### src/rtl/traffic_xsection.sv
// Two-road intersection controller: NS/EW lamp sets with timed phases, all-red clearance,
// a latched pedestrian walk phase and a blinking maintenance mode.
module traffic_xsection #(
    parameter int unsigned CNT_W    = 4,
    parameter int unsigned GREEN_T  = 10,
    parameter int unsigned YELLOW_T = 5,
    parameter int unsigned ALLRED_T = 2,
    parameter int unsigned PED_T    = 8,
    parameter int unsigned FLASH_T  = 4
) (
    input  logic             in_clk,
    input  logic             in_rst,
    input  logic             in_srt,
    input  logic             in_ped_req,
    input  logic             in_flash,
    output logic             o_ns_green,
    output logic             o_ns_yellow,
    output logic             o_ns_red,
    output logic             o_ew_green,
    output logic             o_ew_yellow,
    output logic             o_ew_red,
    output logic             o_walk,
    output logic [3:0]       o_state,
    output logic [CNT_W-1:0] o_count
);

    localparam logic [CNT_W-1:0] GREEN_LAST  = CNT_W'(GREEN_T - 1);
    localparam logic [CNT_W-1:0] YELLOW_LAST = CNT_W'(YELLOW_T - 1);
    localparam logic [CNT_W-1:0] ALLRED_LAST = CNT_W'(ALLRED_T - 1);
    localparam logic [CNT_W-1:0] PED_LAST    = CNT_W'(PED_T - 1);
    localparam logic [CNT_W-1:0] FLASH_LAST  = CNT_W'(FLASH_T - 1);

    localparam logic DIR_NS = 1'b0;
    localparam logic DIR_EW = 1'b1;

    typedef enum logic [3:0] {
        S_IDLE  = 4'd0,
        S_NS_G  = 4'd1,
        S_NS_Y  = 4'd2,
        S_AR1   = 4'd3,
        S_EW_G  = 4'd4,
        S_EW_Y  = 4'd5,
        S_AR2   = 4'd6,
        S_WALK  = 4'd7,
        S_FLASH = 4'd8
    } state_t;

    state_t           state_q, state_d;
    logic [CNT_W-1:0] count_q, count_d;
    logic             ped_q, ped_d;
    logic             blink_q, blink_d;
    logic             dir_q, dir_d;

    // State register
    always_ff @(posedge in_clk or posedge in_rst) begin
        if (in_rst) begin
            state_q <= S_IDLE;
            count_q <= '0;
            ped_q   <= 1'b0;
            blink_q <= 1'b0;
            dir_q   <= DIR_NS;
        end else begin
            state_q <= state_d;
            count_q <= count_d;
            ped_q   <= ped_d;
            blink_q <= blink_d;
            dir_q   <= dir_d;
        end
    end

    // Next-state logic; any state change restarts the phase counter
    always_comb begin
        state_d = state_q;
        count_d = count_q + CNT_W'(1);
        ped_d   = ped_q | in_ped_req;
        blink_d = blink_q;
        dir_d   = dir_q;

        if (in_flash && (state_q != S_IDLE)) begin
            if (state_q == S_FLASH) begin
                if (count_q == FLASH_LAST) begin
                    count_d = '0;
                    blink_d = ~blink_q;
                end
            end else begin
                state_d = S_FLASH;
                count_d = '0;
                blink_d = 1'b0;
            end
        end else begin
            case (state_q)
                S_IDLE: begin
                    // IDLE is untimed, so the counter is parked at zero
                    count_d = '0;
                    if (in_srt) state_d = S_NS_G;
                end
                S_NS_G: begin
                    if (count_q == GREEN_LAST) begin
                        state_d = S_NS_Y;
                        count_d = '0;
                    end
                end
                S_NS_Y: begin
                    if (count_q == YELLOW_LAST) begin
                        state_d = S_AR1;
                        count_d = '0;
                        dir_d   = DIR_EW;
                    end
                end
                S_EW_G: begin
                    if (count_q == GREEN_LAST) begin
                        state_d = S_EW_Y;
                        count_d = '0;
                    end
                end
                S_EW_Y: begin
                    if (count_q == YELLOW_LAST) begin
                        state_d = S_AR2;
                        count_d = '0;
                        dir_d   = DIR_NS;
                    end
                end
                S_AR1, S_AR2: begin
                    if (count_q == ALLRED_LAST) begin
                        count_d = '0;
                        if (ped_q || in_ped_req) begin
                            // A request on the entry edge itself stays pending for the next all-red
                            state_d = S_WALK;
                            ped_d   = in_ped_req;
                        end else begin
                            state_d = (state_q == S_AR1) ? S_EW_G : S_NS_G;
                        end
                    end
                end
                S_WALK: begin
                    if (count_q == PED_LAST) begin
                        state_d = (dir_q == DIR_NS) ? S_NS_G : S_EW_G;
                        count_d = '0;
                    end
                end
                S_FLASH: begin
                    state_d = S_AR2;
                    count_d = '0;
                    dir_d   = DIR_NS;
                    blink_d = 1'b0;
                end
                default: begin
                    state_d = S_IDLE;
                    count_d = '0;
                end
            endcase
        end
    end

    // Lamp decode of the registered state
    always_comb begin
        o_ns_green  = 1'b0;
        o_ns_yellow = 1'b0;
        o_ns_red    = 1'b0;
        o_ew_green  = 1'b0;
        o_ew_yellow = 1'b0;
        o_ew_red    = 1'b0;
        o_walk      = 1'b0;
        case (state_q)
            S_NS_G: begin
                o_ns_green = 1'b1;
                o_ew_red   = 1'b1;
            end
            S_NS_Y: begin
                o_ns_yellow = 1'b1;
                o_ew_red    = 1'b1;
            end
            S_EW_G: begin
                o_ew_green = 1'b1;
                o_ns_red   = 1'b1;
            end
            S_EW_Y: begin
                o_ew_yellow = 1'b1;
                o_ns_red    = 1'b1;
            end
            S_AR1, S_AR2: begin
                o_ns_red = 1'b1;
                o_ew_red = 1'b1;
            end
            S_WALK: begin
                o_ns_red = 1'b1;
                o_ew_red = 1'b1;
                o_walk   = 1'b1;
            end
            S_FLASH: begin
                o_ns_yellow = blink_q;
                o_ew_red    = blink_q;
            end
            default: ;
        endcase
    end

    assign o_state = state_q;
    assign o_count = count_q;

endmodule
### config.mk
export PLATFORM = asap7
export DESIGN_NAME = traffic_xsection
export DESIGN_NICKNAME = d
export VERILOG_FILES = /design/src/rtl/traffic_xsection.sv
export SDC_FILE = /design/constraint.sdc
export NUM_CORES = 1
export LEC_CHECK = 0
export ABC_AREA = 1
export ABC_CLOCK_PERIOD_IN_PS = 450
export BUFFER_PORTS_ARGS = -buffer_cell BUFx2_ASAP7_75t_R
export CAP_MARGIN = 20
export CORE_ASPECT_RATIO = 1.75
export CORE_MARGIN = 1
export CORE_UTILIZATION = 57
export CORNER = WC
export CTS_CLUSTER_DIAMETER = 25
export DETAILED_ROUTE_END_ITERATION = 8
export GPL_ROUTABILITY_DRIVEN = 0
export HOLD_SLACK_MARGIN = 5.0
export PLACE_DENSITY = 0.81
export SYNTH_ARGS = -nofsm -noshare
export SYNTH_HDL_FRONTEND = slang
export SYNTH_SLANG_ARGS = --single-unit
### constraint.sdc
# times in ps, capacitances in fF
create_clock -name in_clk -period 450 [get_ports in_clk]
set_input_delay 45 -clock in_clk [delete_from_list [all_inputs] [get_ports in_clk]]
set_output_delay 45 -clock in_clk [all_outputs]
set_load 5 [all_outputs]
==> results of run 1 <==
[state kept, by name, summed over array words and instances, names as in the netlist]
signal / flops
o_count: 4
o_state: 4
dir_q: 1
blink_q: 1
ped_q: 1
[path summary, 6_finish.rpt]
| check | startpoint | endpoint | slack (ps) | depth (start not counted) |
|---|---|---|---|---|
| setup / recovery | o_state[2] | o_ew_red | -3 | 6 |
| hold / removal | in_rst | o_state[3] | 17 | 2 |
| setup reg to reg | o_state[3] | o_state[0] | 20 | 8 |
| hold reg to reg | blink_q | blink_q | 109 | 3 |
| max in group asynchronous | in_rst | o_state[0] | 395 | 2 |
| min in group in_clk | in_flash | o_count[0] | 25 | 3 |
[cells by family (layout without fill, tap and decap cells)]
kind of cell	Yosys count	after routing	synth area share [%]
other	1	11	0.257
AO/OA/AOI/OAI	35	35	24.4
buffers and inverters	24	65	8.83
flip-flops	11	11	24.5
AND/OR/NAND/NOR	71	71	42.0
[stage by stage]
step	setup TNS, ps	instance area, µm²	util [%]	setup slack, ps
after global routing	-19.9	22.2	78.1	-13.9
after CTS	0	21.8	76.6	4.96
after detailed placement	0	20.5	72.1	22.4
after global placement	0	20.5	72.1	29.6
after floorplan	0	17.4	-	9.77
final	-2.60	22.2	78.1	-2.60
[area by class of cell]
cell class	count	share of cell area (%)
tap	52	6.83
tie	11	2.17
inverter	22	5.52
clock buffer	4	1.31
multi-input combinational	106	51.1
timing repair buffer	39	14.3
sequential	11	18.8
[where the power goes]
part / internal [mW] / leakage, nW / switching (mW)
registers: 0.0295 / 23.8 / 0.00721
logic: 0.0665 / 236 / 0.109
clock network: 0.00700 / 3.77 / 0.00844
total: 0.103 / 264 / 0.125
[layout by cell type (no fill, tap or decap), drive strengths merged]
cell type	count
AO21	5
INV	22
NAND2	28
AOI221	1
AOI21	6
AND2	5
BUF	43
AOI211	2
AND3	2
TIEHI	11
OR3	7
OAI22	1
OA21	3
OAI21	16
OA211	1
NOR2	29
DFFASRHQN	11
[metal layers]
layer  wire length (µm)  global-route usage [%]  up-vias
M2                  111                    16.4      758
M5                   17                    3.57        0
M4                   27                    2.68       18
M7                    0                       0        -
M3                  262                    23.0       70
M6                    0                       0        0
M1                    -                       -      541
[repair_timing]
action                     CTS  global route
hold buffers                 0             0
setup buffers                9             5
resized for setup            5             1
setup endpoints to repair    1             2
gates cloned                 0             0
pin swaps                    3             6
==> metrics.md, run 1 <==
| Metric | Value |
|---|---|
| Clk slew on worst S/H paths | `37 ps` |
| FF+latch count, synth | `11` |
| Fraction of layout cells with a size suffix above 1 | `39.4%` |
| Top FF cell, synth | `DFFASRHQNx1` |
| Final clock skew | `5.39 ps` |
| Part of the cycle the worst path needs | `101%` |
| Pleak | `264 nW` |
| Critical Path, Cell by Cell | `NAND2x1, NOR2x1, NOR2x2, NAND2x2, OR3x1, BUFx3` |
| Vias per inst | `5.66` |
| Core ar. | `28.4 µm²` |
| Clk root buf | `BUFx2` |
| Pwr/cell area | `10300 mW/mm²` |
| MaxCap Viol Count | `0` |
| TritonCTS Buffers | `3` |
| Clock Latency Late Sink | `62 ps` |
| Gr ovfl total | `0` |
| Slowest-stage cell, CP | `DFFASRHQNx1` |
| Die width | `6.13 µm` |
| Cell total after placement | `227` |
| CTS tree | `done` |
| WHS | `16.9 ps` |
| Final non-filler cell total | `245` |
| Die area | `56.5 µm²` |
| CP required | `405 ps` |
| Yosys warning total | `1` |
| DRC | `0` |
| Synth Instances | `142` |
| Crit end category | `output port` |
| Synth area leaders | `DFFASRHQNx1 25%, NAND2x1 11%, NOR2x1 11%` |
| H-tree Lvls | `1` |
| Standard-cell rows | `26` |
| Finish-stage setup viols | `1` |
| Register area share after synthesis | `24.5%` |
| Synth top area share | `24.5%` |
| RSZ-0062 raised after global routing | `true` |
| Final worst setup slack | `-2.60 ps` |
| Final Hold Vio Count | `0` |
| Post-synth ARST share | `100%` |
| Largest buffer count on any clock path | `2` |
| Synthesized area | `17.0 µm²` |
| CP startpoint kind | `flip-flop` |
| Slew headroom | `49.0%` |
| Port Buffers | `19` |
| Overall Global Routing Usage | `9.62%` |
| Synth-to-layout area growth | `30.5%` |
| Nets@finish | `199` |
| Initial Util | `59.8%` |
| Failing checks | `setup timing` |
| Synth area leader | `DFFASRHQNx1` |
| Worst Max-Slew Pin Slew | `163 ps` |
| First-pass GRT wire length | `655 µm` |
| Sequential Area | `4.17 µm²` |
| Setup CP Type | `reg2out` |
| Largest net degree at the start of global routing | `12` |
| Chip height | `9.22 µm` |
| Worst path top cell family by delay | `simple AND/OR/NAND/NOR gates` |
| Distinct cells, synth | `27` |
| Wire per inst | `1.71 µm` |
| Final Max Slew Viols | `0` |
| Top post-synthesis cells by count | `22 x NAND2x1, 22 x NOR2x1, 16 x OAI21x1, 15 x INVx1, 11 x DFFASRHQNx1` |
| Top fanout value on the critical path | `3` |
| Clock sinks | `11` |
| DRT iter0 DRCs | `13` |
| Mapped Avg Cell Area | `0.120 µm²` |
| Multi-input gate area | `11.3 µm²` |
| Number of global-route vias before repair | `1370` |
| Max Clk Rate | `2.21 GHz` |
| Hold crit path type | `in2async` |
| Hpwl dp | `324 µm` |
| Critical path buffer and inverter count | `1` |
| Drt total wl | `419 µm` |
| Via count | `1387` |
| Diode count | `0` |
| Fillers | `150` |
| Antenna-violating nets left | `0` |
| Ports | `20` |
| Max stage delay on crit path | `120 ps` |
| VDD IR max | `0.00279 V` |
| Crit path DAT | `408 ps` |
| Total Power | `228 µW` |
| Drt pass-1 iters | `3` |
| Result of the run | `finished with violations` |
| Fin crit period | `453 ps` |
(Power assumes the default switching activity.)
==> run 2: changes to the inputs <==
==> constraint.sdc (replaced) <==
# times in ps, capacitances in fF
create_clock -name in_clk -period 450 [get_ports in_clk]
set_input_delay 45 -clock in_clk [delete_from_list [all_inputs] [get_ports in_clk]]
set_output_delay 45 -clock in_clk [all_outputs]
set_load 10 [all_outputs]
==> metrics.md, run 2 (synthesis results as in run 1) <==
| Metric | Value |
|---|---|
| Result of the run | `finished with violations` |
| Failing checks | `setup timing` |
| TritonCTS Buffers | `3` |
| Ports | `20` |
| Pleak | `269 nW` |
| H-tree Lvls | `1` |
| Drt total wl | `391 µm` |
| Worst R2R Start | `o_state[2]` |
| Largest buffer count on any clock path | `2` |
| Critical Path, Cell by Cell | `BUFx6f, NAND2x2, NOR2x2, AO21x2, OR3x2, BUFx6f` |
| Sw Ratio | `56.9%` |
| Worst reg2reg setup slack | `17 ps` |
| Synth-to-layout area growth | `32.1%` |
| Setup CP Type | `reg2out` |
| DRT iter0 DRCs | `15` |
| Fraction of layout cells with a size suffix above 1 | `41.9%` |
| Place WS | `17.3 ps` |
| Slew headroom | `50.9%` |
| Commonest non-fill, non-tap cell in the layout | `BUFx2` |
| Placed Area | `20.9 µm²` |
| Initial Util | `59.8%` |
| Standard-cell rows | `26` |
| Final instance area | `22.5 µm²` |
| CP startpoint kind | `flip-flop` |
| Clk slew on worst S/H paths | `40 ps` |
| Vias per inst | `5.60` |
| Number of global-route vias before repair | `1369` |
| Reg power frac | `13.9%` |
| Commonest non-fill, non-tap cells in the layout | `34 x BUFx2, 20 x NAND2x1, 19 x NOR2x1` |
| Clock power share | `8.6%` |
| Crit path top cell by count | `BUFx6f` |
| Max stage delay on crit path | `101 ps` |
| Finish-stage setup viols | `1` |
| Antenna-violating nets left | `0` |
| Internal power | `110 µW` |
| Port Buffers | `19` |
| Crit Reg-Reg Endpoint | `o_state[1]` |
| DRC | `0` |
| Clock sinks | `11` |
| CP required | `405 ps` |
| Worst Max-Slew Pin Slew | `157 ps` |
| P_sw | `146 µW` |
| Final Hold Vio Count | `0` |
| Part of the cycle the worst path needs | `101%` |
| Hpwl dp | `316 µm` |
| Crit path DAT | `411 ps` |
| Final Max Slew Viols | `0` |
| Clock Latency Late Sink | `64 ps` |
| Hold crit path type | `in2async` |
| Via count | `1362` |
| Hold-fix buffers at CTS | `0` |
| CTS tree | `done` |
| Top fanout value on the critical path | `5` |
| Largest net degree at the start of global routing | `12` |
| VDD IR max | `0.00389 V` |
| Combinational power share | `77.6%` |
| Die width | `6.13 µm` |
| Nets@finish | `197` |
| Overall Global Routing Usage | `9.25%` |
| First-pass GRT wire length | `630 µm` |
| Gr ovfl total | `0` |
| Worst reg2reg path depth | `10` |
| Die area | `56.5 µm²` |
| Pwr/cell area | `11400 mW/mm²` |
| WHS | `11.1 ps` |
| Core ar. | `28.4 µm²` |
| Diode count | `0` |
| Chip height | `9.22 µm` |
| Max Clk Rate | `2.19 GHz` |
| Final worst setup slack | `-6.38 ps` |
| Fin crit period | `456 ps` |
| Slowest-stage cell, CP | `DFFASRHQNx1` |
| Final clock skew | `4.79 ps` |
| Wire per inst | `1.61 µm` |
| Clk root buf | `BUFx2` |
| Core Util, Final | `79.0%` |
| MaxCap Viol Count | `0` |
| Drt pass-1 iters | `2` |
| Crit end category | `output port` |
| RSZ-0062 raised after global routing | `true` |
-- run 2: cell types whose count changed in the layout (fill, tap and decap cells not counted), sizes merged --
cell / before / now
BUF: 43 / 41
-- run 2: stage by stage --
step | setup TNS (ps) | std cells | total power, mW
6_report | -6.38 | 243 | 0.256
5_1_grt | -12.7 | 243 | 0.263
4_1_cts | 0 | 242 | 0.254
3_5_place_dp | 0 | 230 | 0.219
3_3_place_gp | 0 | 230 | 0.217
2_1_floorplan | -27.9 | 152 | 0.192
-- run 2: final cells by class --
class | count | area (µm²)
clock buffer | 4 | 0.423
multi-input combinational | 106 | 11.6
fill | 140 | 5.98
tie | 11 | 0.481
tap | 52 | 1.52
sequential | 11 | 4.17
inverter | 22 | 1.24
timing repair buffer | 37 | 3.02
-- run 2: routing by layer --
metal / wire length, µm / vias to the layer above / global-route usage [%]
M2: 109 / 725 / 16.1
M5: 12 / 0 / 2.48
M7: 0 / - / 0
M6: 0 / 0 / 0
M4: 30 / 19 / 2.52
M3: 239 / 81 / 22.6
M1: - / 537 / -
-- run 2: power by group through the flow --
stage                     Clock (mW)  Combinational, mW  Sequential [mW]
after CTS                     0.0215              0.197           0.0356
after detailed placement           0              0.178           0.0408
final                         0.0219              0.199           0.0356
after global placement             0              0.177           0.0404
after floorplan                    0              0.154           0.0385
after global routing          0.0221              0.205           0.0361
-- run 2: worst max path at each step --
stage / start / to / depth (start not counted)
floorplan: o_state[2] / o_state[0] / 8
finish: o_state[2] / o_ew_red / 6
detailed placement: o_state[0] / o_ew_red / 5
global route: o_state[2] / o_ew_red / 7
global placement: o_state[0] / o_ew_red / 5
CTS: o_state[2] / o_ew_red / 6
-- run 2: what timing repair did --
action | in CTS | in global routing
setup endpoints to repair | 3 | 1
pin swaps | 3 | 3
setup buffers | 8 | 1
endpoints found under the hold margin | 0 | 0
gates resized for setup | 7 | 1
-- run 2: worst max-delay path: cells and delay by family, from the launching register on --
kind | cells | cell delay [ps]
AO/OA/AOI/OAI | 1 | 46
buffers and inverters | 2 | 79
flip-flops | 1 | 101
AND/OR/NAND/NOR | 3 | 118
==> run 3: changes to the inputs <==
--- a/config.mk
+++ b/config.mk
@@ -9,7 +9,6 @@
 export ABC_CLOCK_PERIOD_IN_PS = 450
 export BUFFER_PORTS_ARGS = -buffer_cell BUFx2_ASAP7_75t_R
 export CAP_MARGIN = 20
-export CORE_ASPECT_RATIO = 1.75
 export CORE_MARGIN = 1
 export CORE_UTILIZATION = 57
 export CORNER = WC
@@ -18,6 +17,7 @@
 export GPL_ROUTABILITY_DRIVEN = 0
 export HOLD_SLACK_MARGIN = 5.0
 export PLACE_DENSITY = 0.81
+export REMOVE_ABC_BUFFERS = 1
 export SYNTH_ARGS = -nofsm -noshare
 export SYNTH_HDL_FRONTEND = slang
 export SYNTH_SLANG_ARGS = --single-unit
==> metrics.md, run 3 (synthesis results as in run 1) <==
| Metric | Value |
|---|---|
| Clk slew on worst S/H paths | `36 ps` |
| Setup TNS Final | `-4.66 ps` |
| Nets@finish | `202` |
| CP startpoint kind | `flip-flop` |
| DRT iter0 DRCs | `13` |
| Largest net degree at the start of global routing | `12` |
| Failing checks | `setup timing` |
| Worst Max-Slew Pin Slew | `152 ps` |
| Antenna-violating nets left | `0` |
| Number of global-route vias before repair | `1321` |
| Wire per inst | `1.63 µm` |
| Final Max Slew Viols | `0` |
| Hold-fix buffers at CTS | `0` |
| Part of the cycle the worst path needs | `101%` |
| Hold crit path type | `in2async` |
| Standard-cell rows | `19` |
| Commonest non-fill, non-tap cells in the layout | `36 x BUFx2, 21 x NAND2x1, 21 x NOR2x1` |
| Placed Area | `20.2 µm²` |
| WHS | `13.1 ps` |
| Drt pass-1 iters | `2` |
| MaxCap Viol Count | `0` |
| VDD IR max | `0.00760 V` |
| Port Buffers | `19` |
| H-tree Lvls | `1` |
| TritonCTS Buffers | `3` |
| Final instance area | `22.2 µm²` |
| Clock sinks | `11` |
| Pwr/cell area | `11400 mW/mm²` |
| Slew headroom | `52.6%` |
| Ports | `20` |
| M3 WL | `189 µm` |
| Result of the run | `finished with violations` |
| Final Hold Vio Count | `0` |
| Initial Util | `61.4%` |
| Fin crit period | `455 ps` |
| Gr ovfl total | `0` |
| Core Util, Final | `80.1%` |
| Crit end category | `output port` |
| Clock Latency Late Sink | `62 ps` |
| Max Clk Rate | `2.20 GHz` |
| Setup crit start | `o_state[3]` |
| Pleak | `273 nW` |
| CP required | `405 ps` |
| Multi-input gate area | `11.4 µm²` |
| Total Power | `253 µW` |
| DRC | `0` |
| Fillers | `143` |
| Worst R2R Start | `o_state[2]` |
| Final clock skew | `4.92 ps` |
| Fraction of layout cells with a size suffix above 1 | `40.8%` |
| Final worst setup slack | `-4.66 ps` |
| Die area | `55.7 µm²` |
| Sequential Area | `4.17 µm²` |
| Crit path DAT | `410 ps` |
| Chip height | `7.46 µm` |
| RSZ-0062 raised after global routing | `true` |
| Top fanout value on the critical path | `5` |
| Die width | `7.46 µm` |
| First-pass GRT wire length | `622 µm` |
| Drt total wl | `382 µm` |
| Setup CP Type | `reg2out` |
| Largest buffer count on any clock path | `2` |
| Routed M4 length | `33 µm` |
| Finish-stage setup viols | `1` |
| Vias per inst | `6.06` |
| Clk root buf | `BUFx2` |
| Synth-to-layout area growth | `30.4%` |
| Overall Global Routing Usage | `8.65%` |
| Wire length on M2 | `146 µm` |
| Commonest non-fill, non-tap cell in the layout | `BUFx2` |
| CTS tree | `done` |
| Core ar. | `27.7 µm²` |
| Hpwl dp | `305 µm` |
| Via count | `1417` |
| Diode count | `0` |
[run 3: changes by cell type in the layout (fill, tap and decap cells not counted), moves of 2 or more]
| cell | change |
|---|---|
| NOR2x2 | -2 |
| BUFx2 | +2 |
| NOR2x1 | +2 |
| BUFx3 | +4 |
[run 3: final cells by class]
type	count	share of cell area (%)
multi-input cells	106	51.4
clock buffers	4	1.91
tie cells	11	2.17
repair buffers	42	15.2
flip-flops and latches	11	18.8
well taps	38	5.00
inverters	22	5.52
[run 3: stage by stage]
step,instances,setup slack (ps)
global placement,215,20.7
CTS,230,0.730
detailed placement,215,13.3
finish,234,-4.66
global route,234,-15.7
floorplan,150,-77.9
[run 3: worst max-delay path, stage by stage, from the launching register on]
cell         delay [ps]
DFFASRHQNx1         109
BUFx3                41
INVx2                20
NOR2x2               30
NAND2x2              36
NAND2x1              22
OR3x1                50
BUFx6f               37
[run 3: final timing paths]
path	to	depth (start not counted)	slack, ps
min in group in_clk	o_count[0]	3	28
worst min-delay path	o_count[1]	2	13
worst max register to register	o_state[2]	10	20
worst max-delay path	o_ew_red	7	-5
max in group asynchronous	o_state[1]	2	400
worst min register to register	blink_q	3	112
[run 3: timing repair]
item | in CTS | in global routing
setup endpoints to repair | 3 | 5
setup buffers | 11 | 4
resized for setup | 6 | 5
pin swaps | 3 | 4
[run 3: layer usage]
metal	GRT usage (%)	vias to the layer above	share of wire (%)
M1	-	547	-
M2	19.7	764	38
M3	17.7	92	49
M4	1.59	14	8.6
M5	2.96	0	3.4
M6	0	0	0
M7	0	-	0
[run 3: power breakdown]
group          total, mW  switching, mW  internal (mW)
sequential        0.0365        0.00698         0.0295
combinational      0.195          0.127         0.0679
clock             0.0210        0.00840         0.0126
total              0.253          0.143          0.110
